File: src/rtl/tile_map_renderer_pkg.sv
// Shared constants for the tile map renderer: cell codes, colours and grid geometry.
package tile_map_renderer_pkg;

   localparam int COLS         = 20;
   localparam int ROWS         = 15;
   localparam int CELL_LOG2    = 5;
   localparam int ROBOT_MARGIN = 4;

   typedef enum logic [1:0] {
      CELL_EMPTY = 2'd0,
      CELL_WALL  = 2'd1,
      CELL_DIRT  = 2'd2,
      CELL_ROBOT = 2'd3
   } cell_code_e;

   localparam logic [2:0] RGB_BLACK  = 3'b000;
   localparam logic [2:0] RGB_BLUE   = 3'b001;
   localparam logic [2:0] RGB_YELLOW = 3'b110;
   localparam logic [2:0] RGB_RED    = 3'b100;
   localparam logic [2:0] RGB_WHITE  = 3'b111;

   typedef enum logic {
      ST_IDLE  = 1'b0,
      ST_CLEAR = 1'b1
   } wr_state_e;

endpackage

File: src/rtl/tile_map_ram.sv
// Simple dual-port cell map RAM: one write port, one registered read port.
// A read colliding with a write to the same address returns the old contents.
module tile_map_ram #(
   parameter int DEPTH  = 300,
   parameter int ADDR_W = 9,
   parameter int DATA_W = 2
) (
   input  logic              clk,
   input  logic              we,
   input  logic [ADDR_W-1:0] waddr,
   input  logic [DATA_W-1:0] wdata,
   input  logic              re,
   input  logic [ADDR_W-1:0] raddr,
   output logic [DATA_W-1:0] rdata
);

   logic [DATA_W-1:0] mem [DEPTH];
   logic [DATA_W-1:0] rdata_q;

   always_ff @(posedge clk) begin
      if (we) begin
         mem[waddr] <= wdata;
      end
      if (re) begin
         rdata_q <= mem[raddr];
      end
   end

   assign rdata = rdata_q;

endmodule

File: src/rtl/tile_map_renderer.sv
// Tile map pixel generator: map RAM with write/clear FSM, a two-tick render
// pipeline producing 3-bit RGB, and a frame-counting robot blink timer.
module tile_map_renderer
   import tile_map_renderer_pkg::*;
#(
   parameter int COLS       = tile_map_renderer_pkg::COLS,
   parameter int ROWS       = tile_map_renderer_pkg::ROWS,
   parameter int CELL_LOG2  = tile_map_renderer_pkg::CELL_LOG2,
   parameter int BLINK_LOG2 = 5,
   parameter bit GRID_LINES = 1'b1
) (
   input  logic       CLOCK_50,
   input  logic       reset,
   input  logic       p_tick,
   input  logic       video_on,
   input  logic [9:0] pix_x,
   input  logic [9:0] pix_y,
   input  logic       wr_en,
   input  logic [4:0] wr_col,
   input  logic [3:0] wr_row,
   input  logic [1:0] wr_data,
   output logic       wr_ack,
   input  logic       clear,
   output logic       busy,
   output logic [2:0] graph_rgb,
   output logic       video_on_d
);

   localparam int CELLS   = COLS * ROWS;
   localparam int ADDR_W  = $clog2(CELLS);
   localparam int CELL_PX = 1 << CELL_LOG2;
   localparam int BW      = BLINK_LOG2 + 1;

   wr_state_e             state_q, state_d;
   logic [ADDR_W-1:0]     cnt_q, cnt_d;
   logic                  wr_ack_q, wr_ack_d;
   logic                  ram_we;
   logic [ADDR_W-1:0]     ram_waddr;
   logic [1:0]            ram_wdata;

   logic [9:0]            cell_col, cell_row;
   logic                  in_range;
   logic                  rd_en;
   logic [ADDR_W-1:0]     rd_addr;
   logic [1:0]            rd_data;

   logic                  s1_vid_q, s1_vid_d;
   logic                  s1_in_range_q, s1_in_range_d;
   logic [CELL_LOG2-1:0]  s1_off_x_q, s1_off_x_d;
   logic [CELL_LOG2-1:0]  s1_off_y_q, s1_off_y_d;
   logic [2:0]            rgb_q, rgb_d;
   logic                  vod_q, vod_d;
   logic [BW-1:0]         blink_q, blink_d;
   logic [2:0]            pix_rgb;

   function automatic logic in_body(input logic [CELL_LOG2-1:0] off);
      return (off >= CELL_LOG2'(ROBOT_MARGIN)) &&
             (off <= CELL_LOG2'(CELL_PX - 1 - ROBOT_MARGIN));
   endfunction

   // Write / clear FSM; clear takes priority over a simultaneous write.
   always_comb begin
      state_d   = state_q;
      cnt_d     = cnt_q;
      wr_ack_d  = 1'b0;
      ram_we    = 1'b0;
      ram_waddr = cnt_q;
      ram_wdata = CELL_EMPTY;
      case (state_q)
         ST_IDLE: begin
            if (clear) begin
               state_d = ST_CLEAR;
               cnt_d   = '0;
            end else if (wr_en && (wr_col < 5'(COLS)) && (wr_row < 4'(ROWS))) begin
               ram_we    = 1'b1;
               ram_waddr = ADDR_W'(wr_row) * ADDR_W'(COLS) + ADDR_W'(wr_col);
               ram_wdata = wr_data;
               wr_ack_d  = 1'b1;
            end
         end
         ST_CLEAR: begin
            ram_we = 1'b1;
            if (cnt_q == ADDR_W'(CELLS - 1)) begin
               state_d = ST_IDLE;
               cnt_d   = '0;
            end else begin
               cnt_d = cnt_q + ADDR_W'(1);
            end
         end
         default: state_d = ST_CLEAR;
      endcase
      if (reset) begin
         ram_we = 1'b0;
      end
   end

   assign cell_col = pix_x >> CELL_LOG2;
   assign cell_row = pix_y >> CELL_LOG2;
   assign in_range = (cell_col < 10'(COLS)) && (cell_row < 10'(ROWS));
   assign rd_addr  = ADDR_W'(cell_row) * ADDR_W'(COLS) + ADDR_W'(cell_col);
   assign rd_en    = p_tick && in_range;

   tile_map_ram #(
      .DEPTH  (CELLS),
      .ADDR_W (ADDR_W),
      .DATA_W (2)
   ) u_ram (
      .clk   (CLOCK_50),
      .we    (ram_we),
      .waddr (ram_waddr),
      .wdata (ram_wdata),
      .re    (rd_en),
      .raddr (rd_addr),
      .rdata (rd_data)
   );

   // S2 colour decision from the stage-1 latches and the RAM word read at S1.
   always_comb begin
      pix_rgb = RGB_BLACK;
      if (s1_vid_q && s1_in_range_q) begin
         if (GRID_LINES && ((s1_off_x_q == '0) || (s1_off_y_q == '0))) begin
            pix_rgb = RGB_WHITE;
         end else begin
            case (rd_data)
               CELL_WALL:  pix_rgb = RGB_BLUE;
               CELL_DIRT:  pix_rgb = RGB_YELLOW;
               CELL_ROBOT: begin
                  if (in_body(s1_off_x_q) && in_body(s1_off_y_q) && blink_q[BLINK_LOG2]) begin
                     pix_rgb = RGB_RED;
                  end
               end
               default:    pix_rgb = RGB_BLACK;
            endcase
         end
      end
   end

   always_comb begin
      s1_vid_d      = s1_vid_q;
      s1_in_range_d = s1_in_range_q;
      s1_off_x_d    = s1_off_x_q;
      s1_off_y_d    = s1_off_y_q;
      rgb_d         = rgb_q;
      vod_d         = vod_q;
      blink_d       = blink_q;
      if (p_tick) begin
         s1_vid_d      = video_on;
         s1_in_range_d = in_range;
         s1_off_x_d    = pix_x[CELL_LOG2-1:0];
         s1_off_y_d    = pix_y[CELL_LOG2-1:0];
         rgb_d         = pix_rgb;
         vod_d         = s1_vid_q;
         if ((pix_x == '0) && (pix_y == '0)) begin
            blink_d = blink_q + BW'(1);
         end
      end
   end

   always_ff @(posedge CLOCK_50) begin
      if (reset) begin
         state_q       <= ST_CLEAR;
         cnt_q         <= '0;
         wr_ack_q      <= 1'b0;
         s1_vid_q      <= 1'b0;
         s1_in_range_q <= 1'b0;
         s1_off_x_q    <= '0;
         s1_off_y_q    <= '0;
         rgb_q         <= RGB_BLACK;
         vod_q         <= 1'b0;
         blink_q       <= '0;
      end else begin
         state_q       <= state_d;
         cnt_q         <= cnt_d;
         wr_ack_q      <= wr_ack_d;
         s1_vid_q      <= s1_vid_d;
         s1_in_range_q <= s1_in_range_d;
         s1_off_x_q    <= s1_off_x_d;
         s1_off_y_q    <= s1_off_y_d;
         rgb_q         <= rgb_d;
         vod_q         <= vod_d;
         blink_q       <= blink_d;
      end
   end

   assign wr_ack     = wr_ack_q;
   assign busy       = (state_q == ST_CLEAR);
   assign graph_rgb  = rgb_q;
   assign video_on_d = vod_q;

endmodule

File: config.mk
export PLATFORM = ihp-sg13g2
export DESIGN_NAME = tile_map_renderer
export DESIGN_NICKNAME = d
export VERILOG_FILES = /design/src/rtl/tile_map_renderer_pkg.sv /design/src/rtl/tile_map_ram.sv /design/src/rtl/tile_map_renderer.sv
export SDC_FILE = /design/constraint.sdc
export NUM_CORES = 1
export LEC_CHECK = 0
export CAP_MARGIN = 20
export CORE_MARGIN = 22
export CORE_UTILIZATION = 60
export CTS_BUF_LIST = sg13g2_buf_4 sg13g2_buf_8
export DETAILED_ROUTE_END_ITERATION = 8
export DONT_BUFFER_PORTS = 1
export PLACE_DENSITY = 0.79
export SYNTH_ARGS = -nofsm -noshare
export SYNTH_HDL_FRONTEND = slang
export SYNTH_SLANG_ARGS = --single-unit
File: constraint.sdc
create_clock -name CLOCK_50 -period 2.1 [get_ports CLOCK_50]
set_input_delay 0.21 -clock CLOCK_50 [delete_from_list [all_inputs] [get_ports CLOCK_50]]
set_output_delay 0.21 -clock CLOCK_50 [all_outputs]
set_load 0.005 [all_outputs]
### Word-level counts from Yosys, hierarchy flattened

Memory sizes are Yosys's and may differ from the RTL's. A register that Yosys moved wholly into a read port is not among the register bits.
Index checks and enable logic that the tools add are counted.
W data, S select, Z words.

| storage, ports and cells | value |
|---|---|
| ROM bits | 0 |
| output and inout bits | 6 |
| memory bits (writable) | 600 |
| bits in latches | 0 |
| memories | 1 |
| input bits | 37 |
| register bits after elaboration | 33 |

| cells by class | value |
|---|---|
| equal/unequal tests | 5 |
| shifts and indexed selects | 0 |
| $lt $le $gt $ge | 8 |
| div/mod/pow operators | 0 |
| add/subtract/negate cells | 4 |
| reductions and logical operators | 17 |
| multiply operators | 2 |
| bitwise gates (word level) | 1 |
| muxes and demuxes | 22 |

Memories:

| name | words | bits a word | read ports | clocked after memory_dff | wr ports | RTL line | RTL |
|---|---|---|---|---|---|---|---|
| u_ram.mem | 300 | 2 | 1 | 1 | 1 | tile_map_ram.sv:17 | `logic [DATA_W-1:0] mem [DEPTH];` |

Operators by type and width:

| operator | count |
|---|---|
| $mux W9 | 5 |
| $logic_not A10 Y1 | 2 |
| $add A9 B5 Y9 | 2 |
| $pmux W9 S2 | 1 |
| $ge A5 B3 Y1 const B | 2 |
| $le A5 B5 Y1 const B | 2 |
| $logic_and A1 B1 Y1 | 10 |
| $logic_not A5 Y1 | 2 |
| $lt A5 B5 Y1 const B | 2 |
| $add A9 B1 Y9 const B | 1 |
| $eq A9 B9 Y1 const B | 1 |
| $mux W3 | 3 |
| $pmux W3 S3 | 1 |
| $mul A4 B3 Y7 const B | 1 |
| $mul A5 B3 Y7 const B | 1 |
| $mux W1 | 7 |
| $add A6 B1 Y6 const B | 1 |
| $mux W2 | 3 |
| $lt A5 B4 Y1 const B | 1 |
| $eq A2 B2 Y1 const B | 2 |
| $lt A4 B4 Y1 const B | 1 |
| $pmux W1 S2 | 2 |
| $eq A2 B1 Y1 const B | 1 |
| $ne A2 B2 Y1 const B | 1 |
| other kinds (4) | 4 |

### Depth between registers and ports, before layout

Gate-level depths: netlist of the first run.

| depth | value |
|---|---|
| word-level depth | 9 |
| gate-level depth with buffers | 16 |

### Modules after synthesis

Synthesis of the first run repeated with hierarchy kept, for this count alone.

| second synthesis, totals | value |
|---|---|
| cells, all modules | 2493 |
| area, all modules | 58660.9 um^2 |

Modules (own cells, without submodules):

| module | area each (um^2) | cells an instance | sequential area each (um^2) | instances |
|---|---|---|---|---|
| tile_map_ram | 54068.9 | 2138 | 29491.3 | 1 |
| tile_map_renderer | 4592.0 | 355 | 1616.6 | 1 |

### Least setup slack after synthesis of the first run

No wires, ideal clock.

| path | value |
|---|---|
| path type | input to register |
| start point | in wr_col[3] |
| end point | mem u_ram.mem[53][0] |
| cell stages on the path | 14 |
| data arrival time | 1.638 ns |
| path slack | 0.338 ns |
| cell sequence | buf_16 o21ai_1 nand3_1 nor2_2 buf_8 o21ai_1 nor3_2 a21o_2 buf_8 nand4_1 buf_8 buf_16 nor2_2 mux2_2 |

| on the way | value |
|---|---|
| word-level cells in the longest chain between the ends | 9 |
| elaborated cells on any way between the ends | 16 |
| those cells by class | 1 x add/sub; 1 x order compare; 12 x mux; 2 x reduce/logical |

RTL lines:

| item | RTL line | RTL |
|---|---|---|
| start: declaration | tile_map_renderer.sv:19 | `input logic [4:0] wr_col,` |
| $lt A5 B5 Y1 | tile_map_renderer.sv:74 | `end else if (wr_en && (wr_col < 5'(COLS)) && (wr_row < 4'(ROWS))) begin` |
| $logic_and A1 B1 Y1 (2 in a row) | tile_map_renderer.sv:74 |  |
| $mux W1 | tile_map_renderer.sv:74 |  |
| $mux W1 | tile_map_renderer.sv:71 | `if (clear) begin` |
| $pmux W1 S2 | tile_map_renderer.sv:69 | `case (state_q)` |
| $mux W1 | tile_map_renderer.sv:92 | `if (reset) begin` |
| $mux W1 | tile_map_ram.sv:21 | `if (we) begin` |
| $mux W1 (not written as such) | tile_map_ram.sv:22 | `mem[waddr] <= wdata;` |
| end: declaration | tile_map_ram.sv:17 |  |

Several ways; a longest one is shown, not always the timed one.

### Final worst setup path of the first run

| path | value |
|---|---|
| start point | reg state_q (netlist: busy) |
| end point | mem u_ram.mem[276][1] |

| on the way | value |
|---|---|
| word-level cells in the longest chain between the ends | 5 |
| elaborated cells on any way between the ends | 7 |
| those cells by class | 6 x mux; 1 x bitwise |

RTL lines:

| item | RTL line | RTL |
|---|---|---|
| start: declaration | tile_map_renderer.sv:34 | `wr_state_e state_q, state_d;` |
| start signal: assignment | tile_map_renderer.sv:172 | `state_q <= state_d;` |
| $not A1 Y1 | n/a |  |
| $pmux W1 S2 | tile_map_renderer.sv:69 |  |
| $mux W1 | tile_map_renderer.sv:92 |  |
| $mux W1 | tile_map_ram.sv:21 |  |
| $mux W1 (not written as such) | tile_map_ram.sv:22 |  |

Several ways; a longest one is shown, not always the timed one.

==> impl_metrics.yaml, run 1 <==
timing:
  slew_headroom_pct: 85.1
  fmax_mhz: 512
  min_period_ns: 1.95
  rsz0062_at_grt: "false"
  slew_viol_final: 0
  period_share_pct: 93.0
  hold_viol: 0
  drv_fanout: 1
  fin_tns_setup_ns: 0
  finalSetupViolCount: 0
  worst_pin_slew_ns: 0.374
  worst_clock_skew_ns: 0.0131
final_layout:
  fin_nets: 3807
  fin_util_pct: 67.9
  multi_input_area_mm2: 0.0268
  drive_gt1_share_pct: 15.3
  synthToLayoutAreaGrowth_pct: 11.6
  layout_common_cells: "635 x dfrbpq_1, 635 x tiehi, 592 x mux2_1"
  diodes: 0
  nFillCells: 4524
  seqCellArea_mm2: 0.0311
critical_path:
  reg2reg_depth: 11
  r2r-start: "busy$_SDFF_PP1_"
  r2r-end: "u_ram.mem[276][1]$_DFFE_PP_"
  cp-start-kind: "flip-flop"
  reg2reg_slack_ns: 0.15
  cp_data_arrival_time_ns: 2.22
  critPathRequiredTime_ns: 2.36
  end_kind: "flip-flop"
  cpMaxStageDelayCell: "or2_1"
  crit_type: "flip-flop to flip-flop"
  cp_cell_sequence: "inv_2 > nand4_1 > buf_1 > buf_2 > nor3_1 > or2_1 > nand2_1 > buf_2 > or2_1 > nor2_2 > mux2_1"
  crit_path_max_fanout: 8
  slowest_delay_ns: 0.23
outcome:
  failed_checks: "fanout limit"
  status: "complete, but fails checks"
pwr:
  p_leak_nw: 2470
  combPwrFrac_pct: 6.2
  p_per_area_mw_per_mm2: 351
  swShare_pct: 15.8
  p_seq_share_pct: 67.4
  clkPwrFrac_pct: 26.4
  ir_drop_v: 0.00684
  p_int_mw: 20.5
  p_switching_mw: 3.84
place:
  port_buffers: 0
  place_congestion: 0.492
  hpwl_um: 95800
detailed_routing:
  wl_metal3_um: 57100
  ant_nets: 0
  drtIter0Drc: 1415
  drt-vias-per-instance: 6.29
  wl_per_cell_um: 33.9
  highest_layer: "Metal5"
  first_pass_iters: 4
  wl_um: 128000
  drcViolationCount: 0
  drt-metal2-wl_um: 64800
  route.metal4.wl_um: 5870
  vias: 23700
die:
  design.die.area_mm2: 0.134
  die_w_um: 366
  taps: 0
  initial_core_util_pct: 60.9
  ios: 43
  core_area_mm2: 0.102
  rows: 84
  die_y_um: 366
clocking:
  htreeDepth: 4
  clock-sinks: 635
  cts_tree: "built"
  cts-root-buf: "buf_8"
  clock_path_buffers: 3
  cts_buffers: 97
  clock_latency_ns: 0.39
  cts.clk_slew.worst_paths_ns: 0.03
yosys:
  synth_cell_types: 44
  synth_mux_area_share_pct: 25.1
  synth_seq_cells: 635
  synth-simple-area-share_pct: 15.2
  synthCells: 2943
  synth_compound_area_share_pct: 2.26
  synth-xor-area-share_pct: 0.561
  syn-cell-area_mm2: 0.0621
  synth_top_flop_cell: "dfrbpq_1"
  synth_comb_area_leader: "multiplexers"
  yosys_warnings: 1
  synth_top_area_share_pct: 50.1
  yosys.area.top_type: "dfrbpq_1"
  avgSynthCellArea_um2: 21.1
  yosys-top-cells-area: "dfrbpq_1 50%, mux2_1 17%, mux4_1 5.5%"
  seq_area_frac_synth_pct: 50.1
hold_path:
  min_from: "clear"
  min-delay-path-class: "primary input to flip-flop"
  whs_endpoint: "cnt_q[5]$_SDFFE_PP0P_"
  min_path_cells: 3
grt:
  grt_max_degree: 85
  grt_pass1_vias: 24700
  overflow: 0
  antenna_found_initial: 1
  grt_pass1_wl_um: 189000
  grt_usage_pct: 12.3
job:
  maxCapViolCount: 0
-- timing repair --
item / CTS / global route
endpoints found under the setup margin: 0 / 57
hold endpoints to repair: 33 / 0
gates resized for setup: 0 / 2
hold buffers: 28 / 0
setup buffers: 0 / 4
-- critical path, delay by kind of cell (launching register included) --
kind / cells / cell delay (ns)
AND/OR/NAND/NOR: 6 / 0.89
buffers and inverters: 4 / 0.53
flip-flops: 1 / 0.22
multiplexers: 1 / 0.18
-- kinds of logic (layout without fill, tap and decap cells) --
group | count (synthesis) | in the layout
and+or+nand+nor | 1055 | 1055
muxes | 754 | 754
DFF | 635 | 635
buffers and inverters | 335 | 528
AOI/OAI and AO/OA | 139 | 139
xor gates and xnor gates | 24 | 24
other | 1 | 635
-- cell usage after synthesis (16+ instances only) --
cell      instances
nand4_1          25
mux2_1          592
buf_8            59
nor2_1          135
nand3_1         117
or2_1            41
buf_1           105
buf_4            48
nor4_1           25
nand2_1         329
mux2_2           72
buf_2            82
nor2_2          148
and2_1           16
dfrbpq_1        635
inv_1            30
a21oi_1          46
or2_2            22
nand2_2          44
nand2b_1         27
o21ai_1          58
nor3_1           60
mux4_1           90
-- flip-flops by register name, summed over array words and instances, names as in the netlist, 2 cells and up --
register     count
u_ram.mem      600
cnt_q            9
blink_q          6
s1_off_x_q       5
s1_off_y_q       5
graph_rgb        3
u_ram.rdata      2
-- area by class of cell --
type                       count  share of cell area [%]
clock inverter                 2                  0.0236
multi-input combinational   1972                    38.7
timing repair buffer         396                    6.14
sequential                   635                    44.9
tie                          635                    6.65
clock buffer                  97                    3.30
inverter                      33                   0.267
-- layer usage --
metal   global-route usage, %  vias to the layer above
Metal1                      -                    11800
Metal2                   29.6                    11200
Metal3                   20.0                      726
Metal4                  0.726                        9
Metal5                      0                        -
-- how the worst max path moves through the flow --
stage,endpoint,start,slack [ns],cells after the start
3_3_place_gp,u_ram.rdata[1]$_DFFE_PP_,pix_y[5],-0.05,11
3_5_place_dp,u_ram.rdata[1]$_DFFE_PP_,pix_y[5],-0.08,13
5_1_grt,u_ram.mem[286][0]$_DFFE_PP_,busy$_SDFF_PP1_,0.03,10
6_report,u_ram.mem[276][1]$_DFFE_PP_,busy$_SDFF_PP1_,0.15,11
2_1_floorplan,u_ram.mem[53][0]$_DFFE_PP_,wr_col[3],0.34,14
4_1_cts,u_ram.mem[249][1]$_DFFE_PP_,busy$_SDFF_PP1_,0.10,10
-- stage by stage --
step	std cells	hold WS (ns)	setup WS, ns	instance area, um2	power, mW
finish	3770	0.0694	0.147	69300	24.3
global route	3770	0.00910	0.0263	69300	24.8
CTS	3758	0.0151	0.103	69100	24.3
detailed placement	3631	0.279	-0.0801	66400	18.0
global placement	3630	0.277	-0.0452	66400	18.0
floorplan	3577	0.284	0.338	66700	17.7
-- power groups by stage --
stage          Clock [mW]  Sequential (mW)  Combinational (mW)
2_1_floorplan           0             16.6                1.16
3_3_place_gp            0             16.6                1.40
3_5_place_dp            0             16.6                1.41
4_1_cts              6.42             16.4                1.45
5_1_grt              6.84             16.4                1.60
6_report             6.43             16.4                1.50
(Power assumes the default switching activity.)
==> run 2, diff against run 1 <==
- CTS_BUF_LIST: sg13g2_buf_4 sg13g2_buf_8 -> default
==> impl_metrics.yaml, run 2 (synthesis gave the netlist of run 1 again) <==
outcome:
  status: "complete, but fails checks"
  failed_checks: "fanout limit"
die:
  taps: 0
  rows: 84
  core_area_mm2: 0.102
  ios: 43
  die_y_um: 366
  initial_core_util_pct: 60.9
  design.die.area_mm2: 0.134
  die_w_um: 366
detailed_routing:
  highest_layer: "Metal5"
  drtIter0Drc: 1644
  drt-metal2-wl_um: 66100
  ant_nets: 0
  first_pass_iters: 5
  route.metal4.wl_um: 6470
  wl_per_cell_um: 34.5
  drt-vias-per-instance: 6.38
  vias: 24100
  drcViolationCount: 0
  wl_um: 130000
  wl_metal3_um: 57200
grt:
  grt_usage_pct: 12.5
  grt_max_degree: 85
  antenna_found_initial: 1
  grt_pass1_vias: 24800
  overflow: 0
  grt_pass1_wl_um: 192000
pwr:
  p_seq_share_pct: 58.1
  combPwrFrac_pct: 5.3
  p_leak_nw: 2420
  swShare_pct: 15.6
  clkPwrFrac_pct: 36.6
  p_switching_mw: 4.41
  ir_drop_v: 0.00870
  p_per_area_mw_per_mm2: 396
  total_power_mw: 28.3
  p_int_mw: 23.9
critical_path:
  crit_start: "busy$_SDFF_PP1_"
  r2r-start: "busy$_SDFF_PP1_"
  end_kind: "flip-flop"
  crit_path_max_fanout: 8
  crit_type: "flip-flop to flip-flop"
  critPathRequiredTime_ns: 2.33
  cp_data_arrival_time_ns: 2.11
  cp-start-kind: "flip-flop"
final_layout:
  synthToLayoutAreaGrowth_pct: 15.1
  layout_common_cells: "635 x dfrbpq_1, 635 x tiehi, 592 x mux2_1"
  largest_register_ffs: 600
  drive_gt1_share_pct: 15.4
  fin_nets: 3810
  fin_util_pct: 70.1
  max_flop_register: "u_ram.mem"
  top_regs: "u_ram.mem: 600 flops, cnt_q: 9 flops, blink_q: 6 flops"
  diodes: 0
hold_path:
  min_from: "clear"
  min-delay-path-class: "primary input to flip-flop"
timing:
  hold_viol: 0
  slew_headroom_pct: 85.0
  fmax_mhz: 531
  min_period_ns: 1.88
  worst_clock_skew_ns: 0.0255
  slew_viol_final: 0
  worst_pin_slew_ns: 0.377
  fin_tns_setup_ns: 0
  finalSetupViolCount: 0
  drv_fanout: 1
  period_share_pct: 89.6
clocking:
  htreeDepth: 4
  cts_tree: "built"
  clock_path_buffers: 3
  clock_latency_ns: 0.35
  cts.clk_slew.worst_paths_ns: 0.02
  cts-root-buf: "buf_16"
  clock-sinks: 635
  cts_buffers: 97
place:
  hpwl_um: 95800
  port_buffers: 0
  place_congestion: 0.492
job:
  maxCapViolCount: 0
run 2: cell type report:
class / count / area, um2
inverters: 33 / 185
flip-flops and latches: 635 / 31100
multi-input cells: 1972 / 26800
clock buffers: 98 / 4450
repair buffers: 399 / 4280
tie cells: 635 / 4610
fillers: 4271 / 30500
run 2: worst max-delay path, cell delays in order (launching register included):
cell and delay, ns:
dfrbpq_1 0.21, inv_2 0.04, nand4_1 0.15, buf_1 0.15, buf_2 0.13, nor3_1 0.10
or2_1 0.16, nand2_1 0.08, buf_2 0.19, or2_1 0.22, nor2_2 0.14, mux2_1 0.19
run 2: metrics by stage:
stage	cell area (um2)	std cells	worst slack (ns)	hold slack (ns)
floorplan	66700	3577	0.338	0.284
global placement	66400	3630	-0.0452	0.277
detailed placement	66400	3631	-0.0801	0.279
CTS	71300	3757	0.0568	0.00266
global route	71400	3772	-0.000151	0.0259
finish	71400	3772	0.218	0.112
run 2: power groups by stage:
| stage | Combinational, mW | Sequential (mW) | Clock [mW] |
|---|---|---|---|
| floorplan | 1.16 | 16.6 | 0 |
| global placement | 1.40 | 16.6 | 0 |
| detailed placement | 1.41 | 16.6 | 0 |
| CTS | 1.46 | 16.4 | 10.4 |
| global route | 1.61 | 16.4 | 10.8 |
| finish | 1.51 | 16.4 | 10.4 |
run 2: what timing repair did:
| item | CTS | global route |
|---|---|---|
| gates resized for setup | 0 | 5 |
| hold buffers | 28 | 1 |
| setup endpoints to repair | 0 | 173 |
| endpoints found under the hold margin | 33 | 1 |
| setup buffers | 0 | 6 |
run 2: path summary, 6_finish.rpt:
check                           endpoint  slack (ns)  cells past startpoint
max          u_ram.mem[276][1]$_DFFE_PP_        0.22                     11
min                cnt_q[5]$_SDFFE_PP0P_        0.11                      3
max reg2reg  u_ram.mem[276][1]$_DFFE_PP_        0.22                     11
min reg2reg  u_ram.mem[155][1]$_DFFE_PP_        0.31                      1
run 2: layer usage:
| layer | vias up | global-route usage (%) |
|---|---|---|
| Metal4 | 16 | 0.583 |
| Metal3 | 911 | 19.8 |
| Metal2 | 11300 | 30.8 |
| Metal1 | 11800 | - |
| Metal5 | - | 0 |
==> run 3, diff against run 2 <==
- CELL_PAD_IN_SITES_DETAIL_PLACEMENT: default -> 0
- CELL_PAD_IN_SITES_GLOBAL_PLACEMENT: default -> 1
- CORE_UTILIZATION: 60 -> 54
- PLACE_DENSITY: 0.79 -> default
- PLACE_DENSITY_LB_ADDON: default -> 0.1
==> impl_metrics.yaml, run 3 (synthesis gave the netlist of run 1 again) <==
clocking:
  clock-sinks: 635
  cts.clk_slew.worst_paths_ns: 0.03
  clock_latency_ns: 0.36
  clock_path_buffers: 3
  cts-root-buf: "buf_16"
  cts_tree: "built"
  htreeDepth: 4
  cts_buffers: 97
critical_path:
  cp-start-kind: "flip-flop"
  r2r-end: "u_ram.mem[84][1]$_DFFE_PP_"
  reg2reg_slack_ns: 0.18
  reg2reg_depth: 11
  r2r-start: "busy$_SDFF_PP1_"
  cp_data_arrival_time_ns: 2.14
  critPathRequiredTime_ns: 2.32
  crit_type: "flip-flop to flip-flop"
  crit_path_max_fanout: 8
  end_kind: "flip-flop"
final_layout:
  diodes: 0
  drive_gt1_share_pct: 16.5
  seqCellArea_mm2: 0.0311
  largest_register_ffs: 600
  max_flop_register: "u_ram.mem"
  nFillCells: 5366
  postLayoutCellArea_mm2: 0.0719
  fin_cells: 3769
  layout_common_cells: "635 x dfrbpq_1, 635 x tiehi, 592 x mux2_1"
  top_regs: "u_ram.mem: 600 flops, cnt_q: 9 flops, blink_q: 6 flops"
  fin_nets: 3807
  synthToLayoutAreaGrowth_pct: 15.9
  multi_input_area_mm2: 0.0268
  fin_util_pct: 63.1
hold_path:
  min-delay-path-class: "primary input to flip-flop"
  min_path_cells: 5
  whs_endpoint: "blink_q[0]$_SDFFE_PP0P_"
  min_from: "pix_x[7]"
timing:
  finalSetupViolCount: 0
  hold_viol: 0
  period_share_pct: 91.6
  drv_fanout: 1
  worst_pin_slew_ns: 0.488
  fmax_mhz: 520
  rsz0062_at_grt: "false"
  min_period_ns: 1.92
  slew_headroom_pct: 80.6
  slew_viol_final: 0
  worst_clock_skew_ns: 0.0217
pwr:
  p_per_area_mw_per_mm2: 395
  ir_drop_v: 0.00804
  p_switching_mw: 4.48
  clkPwrFrac_pct: 36.7
  p_seq_share_pct: 57.8
  combPwrFrac_pct: 5.5
  p_int_mw: 23.9
  p_leak_nw: 3120
  swShare_pct: 15.8
die:
  rows: 89
  taps: 0
  initial_core_util_pct: 54.4
  core_area_mm2: 0.114
  die_y_um: 383
  ios: 43
  design.die.area_mm2: 0.147
  die_w_um: 383
outcome:
  status: "complete, but fails checks"
  failed_checks: "fanout limit"
detailed_routing:
  first_pass_iters: 5
  route.metal4.wl_um: 4210
  ant_nets: 0
  drt-vias-per-instance: 6.17
  wl_metal3_um: 60400
  drcViolationCount: 0
  drt-metal2-wl_um: 66000
  wl_um: 131000
  drtIter0Drc: 1288
  wl_per_cell_um: 34.7
  vias: 23300
grt:
  grt_usage_pct: 11.5
  antenna_found_initial: 3
  grt_max_degree: 85
  overflow: 0
  grt_pass1_wl_um: 193000
  grt_pass1_vias: 24800
place:
  place_congestion: 0.490
  post-place-cells: 3646
  port_buffers: 0
  hpwl_um: 97700
  postPlaceCellArea_mm2: 0.0671
job:
  maxCapViolCount: 0
run 3: cell type report:
type | instances | share of cell area, %
clock buffers | 98 | 6.18
tie cells | 635 | 6.41
inverters | 33 | 0.257
multi-input cells | 1972 | 37.3
flip-flops and latches | 635 | 43.3
repair buffers | 396 | 6.62
run 3: power groups by stage:
| stage | logic (mW) | clock network, mW | registers [mW] |
|---|---|---|---|
| after floorplan | 1.16 | 0 | 16.6 |
| after global placement | 1.50 | 0 | 16.6 |
| after detailed placement | 1.50 | 0 | 16.6 |
| after CTS | 1.53 | 10.5 | 16.4 |
| after global routing | 1.68 | 10.9 | 16.4 |
| final | 1.56 | 10.4 | 16.4 |
run 3: worst max path at each step:
stage | slack (ns) | from | cells after the start | endpoint
6_report | 0.18 | busy$_SDFF_PP1_ | 11 | u_ram.mem[84][1]$_DFFE_PP_
5_1_grt | 0.01 | busy$_SDFF_PP1_ | 13 | u_ram.mem[166][0]$_DFFE_PP_
4_1_cts | 0.009 | busy$_SDFF_PP1_ | 10 | u_ram.mem[102][1]$_DFFE_PP_
3_5_place_dp | -0.14 | wr_row[1] | 11 | u_ram.mem[102][0]$_DFFE_PP_
3_3_place_gp | -0.20 | wr_col[3] | 11 | u_ram.mem[59][0]$_DFFE_PP_
2_1_floorplan | 0.34 | wr_col[3] | 14 | u_ram.mem[53][0]$_DFFE_PP_
run 3: critical path: stages (launching register included):
cell and delay [ns]:
dfrbpq_1 0.18, inv_2 0.04, nand4_1 0.13, buf_1 0.17, buf_1 0.11, a21o_1 0.13, a221oi_1 0.13, and3_1 0.23
buf_2 0.17, buf_1 0.19, nand2_1 0.15, mux2_1 0.16
run 3: timing repair:
item                                    CTS  global route
setup buffers                             1             1
gates resized for setup                   0             0
endpoints found under the setup margin   10           196
hold endpoints to repair                 33             0
pin swaps                                 1             1
hold buffers                             14             0
run 3: layer usage:
layer   up-vias  global-route usage, %  share of wire (%)
Metal2    10900                   27.0                 50
Metal3      500                   19.3                 46
Metal5        -                      0              0.046
Metal4        4                  0.401                3.2
Metal1    11800                      -                  -
run 3: through the flow:
stage / worst slack, ns / TNS [ns] / hold WS [ns] / total power [mW]
6_report: 0.177 / 0 / 0.135 / 28.4
3_5_place_dp: -0.139 / -31.98 / 0.283 / 18.1
2_1_floorplan: 0.338 / 0 / 0.284 / 17.7
3_3_place_gp: -0.198 / -44.69 / 0.283 / 18.1
5_1_grt: 0.0117 / 0 / 0.0775 / 29.0
4_1_cts: 0.00947 / 0 / 0.0512 / 28.4
